==> src/rtl/usb_in_packetizer.sv <==
// usb_in_packetizer
// Drains the endpoint byte queue and frames it as a USB IN data packet:
// DATA0/DATA1 PID, up to MAX_PKT payload bytes, then CRC16 low and high bytes.
// The endpoint data toggle is kept here. Nothing is retransmitted: a packet
// that is not ACKed is simply lost and the toggle is left as it was.
//
// Ports
//   clk         sole clock (the queue read side runs on it too)
//   rst         synchronous reset, active low
//   in_req      pulse: host IN token for this endpoint
//   ack         pulse: host ACK for the last packet (flips the toggle)
//   toggle_clr  pulse: force DATA0 (wins over a simultaneous ack)
//   q_data      queue head byte, q_empty queue empty flag
//   q_r_en      pop strobe, combinational, one cycle per consumed byte
//   tx_data     registered byte to the transmitter
//   tx_valid    registered, tx_data valid
//   tx_ready    transmitter takes the byte when tx_valid && tx_ready
//   tx_last     registered, high with the CRC high byte
//   busy        high whenever a packet is in progress
module usb_in_packetizer #(
    parameter int MAX_PKT = 64
) (
    input  logic       clk,
    input  logic       rst,
    input  logic       in_req,
    input  logic       ack,
    input  logic       toggle_clr,
    input  logic [7:0] q_data,
    input  logic       q_empty,
    output logic       q_r_en,
    output logic [7:0] tx_data,
    output logic       tx_valid,
    input  logic       tx_ready,
    output logic       tx_last,
    output logic       busy
);

    localparam int CW = $clog2(MAX_PKT + 1);
    localparam logic [CW:0] MAX_PKT_W = (CW + 1)'(MAX_PKT);

    typedef enum logic [2:0] {
        S_IDLE,
        S_PID,
        S_DATA,
        S_CRC_LO,
        S_CRC_HI
    } state_t;

    state_t          state_reg, state_next;
    logic [7:0]      tx_data_reg, tx_data_next;
    logic            tx_valid_reg, tx_valid_next;
    logic            tx_last_reg, tx_last_next;
    logic [15:0]     crc_reg, crc_next;
    logic [CW-1:0]   count_reg, count_next;
    logic            toggle_reg, toggle_next;

    logic            accept;
    logic [CW:0]     count_inc;
    logic [15:0]     crc_n;

    // Reflected CRC16 (0xA001), one stage per payload bit, LSB first.
    // The byte being folded in is the one currently held in tx_data.
    logic [8:0][15:0] crc_stage;
    assign crc_stage[0] = crc_reg;
    for (genvar gi = 0; gi < 8; gi++) begin : g_crc
        assign crc_stage[gi+1] = (crc_stage[gi][0] ^ tx_data_reg[gi])
                               ? ((crc_stage[gi] >> 1) ^ 16'hA001)
                               : (crc_stage[gi] >> 1);
    end
    assign crc_n = crc_stage[8];

    assign accept    = tx_valid_reg && tx_ready;
    assign count_inc = {1'b0, count_reg} + 1'b1;

    always_comb begin
        state_next    = state_reg;
        tx_data_next  = tx_data_reg;
        tx_valid_next = tx_valid_reg;
        tx_last_next  = tx_last_reg;
        crc_next      = crc_reg;
        count_next    = count_reg;
        q_r_en        = 1'b0;

        case (state_reg)
            S_IDLE: begin
                tx_valid_next = 1'b0;
                if (in_req) begin
                    // PID is fixed here; toggle changes during the packet
                    // do not reach it.
                    tx_data_next  = toggle_reg ? 8'h4B : 8'hC3;
                    tx_valid_next = 1'b1;
                    crc_next      = 16'hFFFF;
                    count_next    = '0;
                    state_next    = S_PID;
                end
            end
            S_PID: begin
                if (accept) begin
                    if (!q_empty) begin
                        tx_data_next = q_data;
                        q_r_en       = 1'b1;
                        state_next   = S_DATA;
                    end else begin
                        // Zero-length packet: CRC of nothing is ~0xFFFF.
                        tx_data_next = ~crc_reg[7:0];
                        state_next   = S_CRC_LO;
                    end
                end
            end
            S_DATA: begin
                if (accept) begin
                    crc_next   = crc_n;
                    count_next = count_inc[CW-1:0];
                    if (count_inc < MAX_PKT_W && !q_empty) begin
                        tx_data_next = q_data;
                        q_r_en       = 1'b1;
                    end else begin
                        // Full packet or queue ran dry: close with the CRC
                        // rather than stalling tx_valid.
                        tx_data_next = ~crc_n[7:0];
                        state_next   = S_CRC_LO;
                    end
                end
            end
            S_CRC_LO: begin
                if (accept) begin
                    tx_data_next = ~crc_reg[15:8];
                    tx_last_next = 1'b1;
                    state_next   = S_CRC_HI;
                end
            end
            S_CRC_HI: begin
                if (accept) begin
                    tx_valid_next = 1'b0;
                    tx_last_next  = 1'b0;
                    state_next    = S_IDLE;
                end
            end
            default: begin
                state_next = S_IDLE;
            end
        endcase

        // No pops while reset is held, even if the state is still mid-packet.
        if (!rst) begin
            q_r_en = 1'b0;
        end
    end

    always_comb begin
        toggle_next = toggle_reg;
        if (toggle_clr) begin
            toggle_next = 1'b0;
        end else if (ack) begin
            toggle_next = ~toggle_reg;
        end
    end

    always_ff @(posedge clk) begin
        if (!rst) begin
            state_reg    <= S_IDLE;
            tx_data_reg  <= 8'h00;
            tx_valid_reg <= 1'b0;
            tx_last_reg  <= 1'b0;
            crc_reg      <= 16'hFFFF;
            count_reg    <= '0;
            toggle_reg   <= 1'b0;
        end else begin
            state_reg    <= state_next;
            tx_data_reg  <= tx_data_next;
            tx_valid_reg <= tx_valid_next;
            tx_last_reg  <= tx_last_next;
            crc_reg      <= crc_next;
            count_reg    <= count_next;
            toggle_reg   <= toggle_next;
        end
    end

    assign tx_data  = tx_data_reg;
    assign tx_valid = tx_valid_reg;
    assign tx_last  = tx_last_reg;
    assign busy     = (state_reg != S_IDLE);

endmodule

==> config.mk <==
export PLATFORM = ihp-sg13g2
export DESIGN_NAME = usb_in_packetizer
export DESIGN_NICKNAME = d
export VERILOG_FILES = /design/src/rtl/usb_in_packetizer.sv
export SDC_FILE = /design/constraint.sdc
export NUM_CORES = 1
export LEC_CHECK = 0
export ABC_AREA = 1
export BUFFER_PORTS_ARGS = -buffer_cell sg13g2_buf_4
export CAP_MARGIN = 30
export CELL_PAD_IN_SITES_DETAIL_PLACEMENT = 2
export CELL_PAD_IN_SITES_GLOBAL_PLACEMENT = 2
export CORE_ASPECT_RATIO = 1.5
export CORE_MARGIN = 24
export CORE_UTILIZATION = 37
export CTS_CLUSTER_SIZE = 5
export DETAILED_ROUTE_END_ITERATION = 16
export PLACE_DENSITY_LB_ADDON = 0.1
export RECOVER_POWER = 50
export SETUP_SLACK_MARGIN = 0.4
export SYNTH_ARGS = -nofsm -noshare
export SYNTH_HDL_FRONTEND = slang
export SYNTH_SLANG_ARGS = --single-unit
==> constraint.sdc <==
create_clock -name clk -period 1.7 [get_ports clk]
set_input_delay 0.34 -clock clk [delete_from_list [all_inputs] [get_ports clk]]
set_output_delay 0.34 -clock clk [all_outputs]
set_load 0.02 [all_outputs]
==> results of run 1 <==
==> worst register-to-register path: cells and delay by family, from the launching register on <==
family | cells | stage delay [ps]
simple gates | 9 | 630
xor+xnor | 2 | 280
compound gates | 1 | 50
flops | 1 | 240
buf+inv | 1 | 140
==> final cells by class <==
| cell class | instances | area (µm²) |
|---|---|---|
| clock inverters | 3 | 16.33 |
| flip-flops and latches | 37 | 1831 |
| clock buffers | 9 | 130.6 |
| multi-input cells | 219 | 2188 |
| fillers | 741 | 5140 |
| tie cells | 37 | 268.5 |
| repair buffers | 105 | 990.7 |
| inverters | 36 | 212.3 |
==> cells by family after synthesis <==
family                    count (synthesis)  synth area share [%]
other                                     1                0.1738
buffers and inverters                    47                 6.736
AOI/OAI and AO/OA                        93                 21.64
and+or+nand+nor                         102                 19.69
xor gates and xnor gates                 24                 8.345
DFF                                      37                 43.42
==> worst paths after layout <==
path                                           startpoint                   endpoint  slack [ps]  cells past startpoint
worst max-delay path              tx_data[4]$_SDFFE_PN0P_    tx_data[0]$_SDFFE_PN0P_         210                     13
worst min register to register  count_reg[2]$_SDFFE_PN0P_  count_reg[2]$_SDFFE_PN0P_         300                      2
worst min-delay path                           toggle_clr    toggle_reg$_SDFFE_PP0P_         240                      2
worst max register to register    tx_data[4]$_SDFFE_PN0P_    tx_data[0]$_SDFFE_PN0P_         210                     13
==> per-stage QoR <==
step | setup slack (ps) | hold slack, ps | std cells | total power, W
floorplan | 403.5 | 262.3 | 340 | 0.001959
global placement | 199.0 | 278.7 | 375 | 0.002247
detailed placement | 182.2 | 285.0 | 375 | 0.002267
CTS | 331.8 | 228.0 | 411 | 0.002829
global route | 123.6 | 212.6 | 446 | 0.003122
finish | 209.2 | 238.5 | 446 | 0.002957
==> report_power, final <==
group / internal [W] / total [W] / switching (W)
clock network: 0.000200 / 0.000432 / 0.000232
logic: 0.000460 / 0.00117 / 0.000712
registers: 0.00128 / 0.00135 / 0.0000729
total: 0.00194 / 0.00296 / 0.00102
==> synth_stat cells <==
library cell   n  area share, %
nand2_1       46            8.0
o21ai_1       42            9.1
a21oi_1       37            8.0
dfrbpq_1      37             43
inv_1         36            4.7
nor2_1        21            3.7
xnor2_1       18            6.3
nand3_1       10            2.2
a221oi_1       8            2.8
buf_1          8            1.4
nor3_1         7            1.5
xor2_1         6            2.1
nand2b_1       5            1.1
a22oi_1        4            1.0
nor2b_1        4           0.87
buf_2          3           0.65
and3_1         2           0.61
nand2_2        2           0.52
nor4_1         2           0.52
a21o_1         1           0.30
a21oi_2        1           0.35
and2_1         1           0.22
nand4_1        1           0.26
nor2_2         1           0.26
tiehi          1           0.17
==> per-layer routing <==
layer,track usage [%],part of all wire (%),vias up
Metal5,0,0.062,-
Metal4,0,4.8,2
Metal3,9.458,37,95
Metal2,18.32,58,1232
Metal1,-,-,1294
==> what timing repair did <==
item | CTS | global route
endpoints found under the setup margin | 32 | 28
setup buffers | 24 | 35
gates resized for setup | 29 | 39
pin swaps | 15 | 29
hold buffers | 0 | 0
==> results.toml, run 1 <==
[status]
status = "completed"

[floorplanning]
boundaryPins = 27
die_h_um = 178.1
start_util_pct = 38.74
die_w_um = 134.7
coreArea_mm2 = 0.01078
num_rows = 33
die_area_mm2 = 0.02399
n_tap_cell = 0

[run]
drv_cap = 0

[drt]
wl_metal4_um = 620
wl_per_cell_um = 29.12
drtPass1Iterations = 4
finalWirelength_um = 12990
vias = 2623
wirelength_metal2_um = 7514
via_per_inst = 5.881
antenna_left = 0
dr.first_iter.drc_count = 162
dr_wl_metal3_um = 4845
drc = 0

[pwr]
powerDensity_mw_per_mm2 = 524.5
p_leak_nw = 335.0
ir_worst_vdd_mv = 3.112

[global_route]
overflow = 0
antenna_found_initial = 0
grt_start_max_net_pins = 9
grt_usage_pct = 6.699
first_global_vias = 2594
grt_first_pass_wirelength_um = 17560

[critical_path]
slowest_stage = "dfrbpq_1"
cp.buffers_inverters = 1
worstSetupEndpointType = "register"
crit_required_ps = 1810
critPathTopFamily = "simple AND/OR/NAND/NOR gates"
critPathMaxStageDelay_ps = 240
cp_common_cell = "nand2_1"
critPathArrivalTime_ps = 1600
crit_chain = "xnor2_1, xnor2_1, buf_2, nand2_1, nand2_1, nand2_1, nand3_1, nand2_2, nand2_2, nand3_1, nand2_1, nand2_2, a21oi_2"
cp_max_fo = 5
critPathKind = "reg -> reg"
critPathLaunchType = "register"

[timing]
rsz0062_at_grt = "yes"
worst_pin_slew_ps = 243.4
fin_crit_ps = 1491
setup_viol = 0
fin_setup_tns_ps = 0
fmax_ghz = 0.6708
max_slew_margin_pct = 90.29
fin_worst_skew_ps = 12.07
drv_fanout = 0
hold_viol = 0
fin_crit_sh_pct = 87.70
maxSlewViolCount = 0

[cts]
cts_buffers = 9
clock-sinks = 37
clkTransAtPathRegs_ps = 40
tritoncts = "built"
clock_path_buffers = 2
clk_latency_ps = 240
htreeDepth = 3
clockRootBuffer = "buf_4"

[final_layout]
drive_gt1_share_pct = 19.96
antenna_cells = 0
final_util_pct = 52.31
synthToLayoutAreaGrowth_pct = 35.03
final_common_cell = "buf_1"
largest_reg_flops = 16
layout_common_cells = "buf_1 (72), o21ai_1 (42), tiehi (37)"
finalNetCount = 460
fin_area_mm2 = 0.005637

[worst_hold_path]
hold_path.class = "in -> reg"

[synthesis]
ys_seq_elements = 37
syn_avg_cell_area_um2 = 13.73
ys_seq_area_share_pct = 43.42
yosys_warnings = 1
syn-cell-area_mm2 = 0.004175
synth_cell_types = 25
synthCells = 304

[place]
hpwl_um = 8525
placedInstanceArea_mm2 = 0.004884
port_buffers = 26
gp_congestion = 0.4957
Power figures use the tool's default switching activity.
==> inputs of run 2 (changes only) <==
ABC_AREA = unset   (was 1)
CORE_UTILIZATION = 38   (was 37)
==> results.toml, run 2 <==
[drt]
vias = 2529
dr.first_iter.drc_count = 161
wl_per_cell_um = 28.05
finalWirelength_um = 12090
drtPass1Iterations = 4
drc = 0
via_per_inst = 5.868
antenna_left = 0

[place]
dp.cells = 376
port_buffers = 26
gp_congestion = 0.5079
hpwl_um = 8842
placedInstanceArea_mm2 = 0.005030

[timing]
worst_pin_slew_ps = 409.1
fin_crit_sh_pct = 89.89
maxSlewViolCount = 0
fin_setup_tns_ps = 0
fin_worst_skew_ps = 11.84
drv_fanout = 0
setup_viol = 0
rsz0062_at_grt = "yes"
fin_crit_ps = 1528
fmax_ghz = 0.6544
hold_viol = 0
fin_hold_ws_ps = 237.4
max_slew_margin_pct = 83.69

[global_route]
grt_usage_pct = 6.933
grt_first_pass_wirelength_um = 18330
overflow = 0
grt_start_max_net_pins = 9
antenna_found_initial = 0
first_global_vias = 2654

[cts]
clkTransAtPathRegs_ps = 40
tritoncts = "built"
clockRootBuffer = "buf_4"
clock_path_buffers = 2
cts_buffers = 9
htreeDepth = 3
clk_latency_ps = 240
ctsHoldBuffers = 0
clock-sinks = 37

[synthesis]
synth_cell_types = 27
syn-cell-area_mm2 = 0.004278
synthCells = 302
synthTopCellsByCount = "o21ai_1 (53), nor2_1 (41), dfrbpq_1 (37)"
ys_seq_elements = 37
synth_area_leaders = "dfrbpq_1 (42%), o21ai_1 (11%), nor2_1 (7.0%)"
syn_avg_cell_area_um2 = 14.17
yosys_warnings = 1
synth_top_area_share_pct = 42.37
synth_top_area_cell = "dfrbpq_1"
ys.flop_type = "dfrbpq_1"
synth.most_common_cell = "o21ai_1"
ys_seq_area_share_pct = 42.37

[final_layout]
fin_area_mm2 = 0.005545
fillers = 766
drive_gt1_share_pct = 14.62
final_common_cell = "buf_1"
layout_common_cells = "buf_1 (69), o21ai_1 (53), nor2_1 (38)"
stdcell_count = 431
finalNetCount = 441
largest_reg_flops = 16
antenna_cells = 0
synthToLayoutAreaGrowth_pct = 29.60

[floorplanning]
n_tap_cell = 0
die_w_um = 134.6
die_h_um = 178.0
num_rows = 33
start_util_pct = 39.70
boundaryPins = 27
die_area_mm2 = 0.02396
coreArea_mm2 = 0.01078

[status]
status = "completed"

[critical_path]
critPathArrivalTime_ps = 1190
cp_max_fo = 8
worstSetupEndpointType = "output port"
critPathKind = "reg -> out"
critPathLaunchType = "register"
crit_required_ps = 1360

[pwr]
powerDensity_mw_per_mm2 = 391.5
ir_worst_vdd_mv = 4.569
power_w = 0.002171
p_leak_nw = 333.9

[worst_hold_path]
hold_path.class = "in -> reg"

[run]
drv_cap = 0
-- run 2: final cells by class --
type	count	area [µm²]	area share, %
Inverter	8	43.55	0.7853
Multi-Input combinational cell	236	2322	41.88
Sequential cell	37	1829	32.98
Clock inverter	3	16.33	0.2945
Tie cell	37	268.5	4.843
Timing Repair Buffer	97	905.4	16.33
Clock buffer	13	159.7	2.880
-- run 2: through the flow --
stage	util, %	setup slack (ps)
final	51.45	171.8
after global routing	51.45	35.95
after CTS	50.42	197.4
after detailed placement	46.67	33.53
after global placement	46.67	26.84
after floorplan	-	351.0
-- run 2: power by group --
part           internal (W)  switching, W
clock              0.000226      0.000236
sequential          0.00116     0.0000215
combinational      0.000258      0.000268
-- run 2: repair_timing --
| item | in CTS | in global routing |
|---|---|---|
| setup endpoints to repair | 21 | 27 |
| pin swaps | 15 | 16 |
| setup buffers | 21 | 18 |
| gates cloned | 0 | 0 |
| resized for setup | 20 | 10 |
-- run 2: routing by layer --
metal	global-route usage (%)	vias up	wire length [µm]
Metal5	0	-	12
Metal4	0.1547	2	299
Metal1	-	1291	-
Metal3	9.578	38	4640
Metal2	19.07	1198	7134
-- run 2: worst paths after layout --
kind                                   from                   endpoint  slack [ps]  cells after the start
setup / recovery  state_reg[1]$_SDFFE_PN0P_                     q_r_en         170                      6
hold / removal                   toggle_clr    toggle_reg$_SDFFE_PP0P_         240                      2
setup reg to reg  state_reg[1]$_SDFFE_PN0P_    tx_data[7]$_SDFFE_PN0P_         190                     14
hold reg to reg   count_reg[5]$_SDFFE_PN0P_  count_reg[5]$_SDFFE_PN0P_         330                      2
-- run 2: cells by family (layout without fill, tap and decap cells) --
group | Yosys count | in the layout | synth area share (%)
mux | 4 | 4 | 1.781
xor+xnor | 24 | 24 | 8.143
buf+inv | 28 | 121 | 4.411
other cells | 1 | 37 | 0.1697
flops | 37 | 37 | 42.37
compound gates | 85 | 85 | 18.78
simple gates | 123 | 123 | 24.35
-- run 2: worst max-delay path: stages (launching register included) --
cell	delay, ps
dfrbpq_1	280
inv_1	150
nor4_2	150
a21oi_1	60
nor2_2	80
and3_1	130
buf_4	100
==> inputs of run 3 (changes only) <==
RECOVER_POWER = 25   (was 50)
==> results.toml, run 3 (synthesized netlist as in run 2, its figures left out) <==
[final_layout]
final_common_cell = "buf_1"
finalNetCount = 441
largest_reg_flops = 16
fillers = 765
seq_area_mm2 = 0.001833
synthToLayoutAreaGrowth_pct = 30.20
drive_gt1_share_pct = 16.24
antenna_cells = 0
fin_area_mm2 = 0.005570
layout_common_cells = "buf_1 (67), o21ai_1 (53), nor2_1 (37), tiehi (37), buf_4 (31)"
multi_input_area_mm2 = 0.002335

[cts]
clkTransAtPathRegs_ps = 50
tritoncts = "built"
clock_path_buffers = 2
clk_latency_ps = 240
clockRootBuffer = "buf_4"
ctsHoldBuffers = 0
clock-sinks = 37
cts_buffers = 9
htreeDepth = 3

[pwr]
power_w = 0.002177
p_leak_nw = 333.0
ir_worst_vdd_mv = 4.988
powerDensity_mw_per_mm2 = 390.8

[critical_path]
cp_max_fo = 5
ff2ff_path_depth = 10
worstSetupEndpointType = "register"
crit_required_ps = 1820
critPathLaunchType = "register"
critPathKind = "reg -> reg"
critPathArrivalTime_ps = 1630

[global_route]
use_metal4_pct = 0.1547
grt_start_max_net_pins = 9
grtUsagemetal3_pct = 9.578
first_global_vias = 2654
grt_use_metal2_pct = 19.07
grt_busiest_layer = "Metal2"
grt_first_pass_wirelength_um = 18330
overflow = 0
antenna_found_initial = 0
grt_usage_pct = 6.933

[floorplanning]
die_w_um = 134.6
n_tap_cell = 0
num_rows = 33
boundaryPins = 27
die_area_mm2 = 0.02396
coreArea_mm2 = 0.01078
start_util_pct = 39.70
die_h_um = 178.0

[worst_hold_path]
hold_depth = 2
hold_path.class = "in -> reg"

[drt]
dr.first_iter.drc_count = 150
antenna_left = 0
via_per_inst = 5.905
finalWirelength_um = 12100
vias = 2545
drc = 0
wl_per_cell_um = 28.07
drtPass1Iterations = 4

[status]
status = "completed"

[timing]
fin_crit_sh_pct = 88.99
fin_crit_ps = 1513
drv_fanout = 0
rsz0062_at_grt = "yes"
fin_worst_skew_ps = 10.61
max_slew_margin_pct = 83.62
fmax_ghz = 0.6610
finalWorstSetupSlack_ps = 187.2
worst_pin_slew_ps = 410.6
fin_setup_tns_ps = 0
maxSlewViolCount = 0
setup_viol = 0
hold_viol = 0

[place]
placedInstanceArea_mm2 = 0.005030
hpwl_um = 8842
dp_slack_ps = 33.53
port_buffers = 26
gp_congestion = 0.5079

[run]
drv_cap = 0
-- run 3: cell count changes in the layout (fill, tap and decap cells not counted) --
cell      previous run  this run
buf_1               69        67
dfrbpq_1            28        26
dfrbpq_2             9        11
and2_1               5         4
and2_2               0         1
buf_2                9        10
buf_4               30        31
nor2_1              38        37
nor2_2               3         4
nor3_1              14        13
nor3_2               2         3
-- run 3: timing repair --
item                       CTS  global route
cloned                       0             0
setup endpoints to repair   21            27
setup buffers               21            18
gates resized for setup     20            10
pin swaps                   15            16
-- run 3: path summary, 6_finish.rpt --
path,from,end,slack [ps]
setup / recovery,tx_data[5]$_SDFFE_PN0P_,crc_reg[15]$_SDFFE_PN1P_,190
hold / removal,toggle_clr,toggle_reg$_SDFFE_PP0P_,230
setup reg to reg,tx_data[5]$_SDFFE_PN0P_,crc_reg[15]$_SDFFE_PN1P_,190
hold reg to reg,count_reg[5]$_SDFFE_PN0P_,count_reg[5]$_SDFFE_PN0P_,330
-- run 3: power breakdown --
part           switching (W)  internal [W]  total [W]
Combinational       0.000268      0.000260   0.000529
Clock               0.000238      0.000226   0.000464
Sequential         0.0000220       0.00116    0.00118
Total               0.000528       0.00165    0.00218
-- run 3: worst max-delay path, stage by stage (launching register included) --
cell	delay, ps
dfrbpq_1	220
xnor2_1	170
xnor2_1	160
xor2_1	200
xnor2_1	130
buf_4	130
buf_2	80
buf_8	70
xnor2_1	100
nor2_1	70
o21ai_1	80
-- run 3: metal layers --
metal	wire (µm)	share of wire, %
Metal2	7099	59
Metal3	4656	38
Metal4	343	2.8
Metal5	0	0
-- run 3: layout make-up --
cell class	instances	area share, %
Sequential cell	37	32.90
Tie cell	37	4.821
Clock inverter	3	0.2932
Clock buffer	13	2.866
Multi-Input combinational cell	236	41.92
Timing Repair Buffer	97	16.42
Inverter	8	0.7818
-- run 3: through the flow --
step / hold slack, ps / utilization [%] / instances
CTS: 228.3 / 50.42 / 413
detailed placement: 326.7 / 46.67 / 376
global placement: 313.5 / 46.67 / 376
finish: 234.2 / 51.68 / 431
floorplan: 287.9 / - / 338
global route: 212.4 / 51.68 / 431
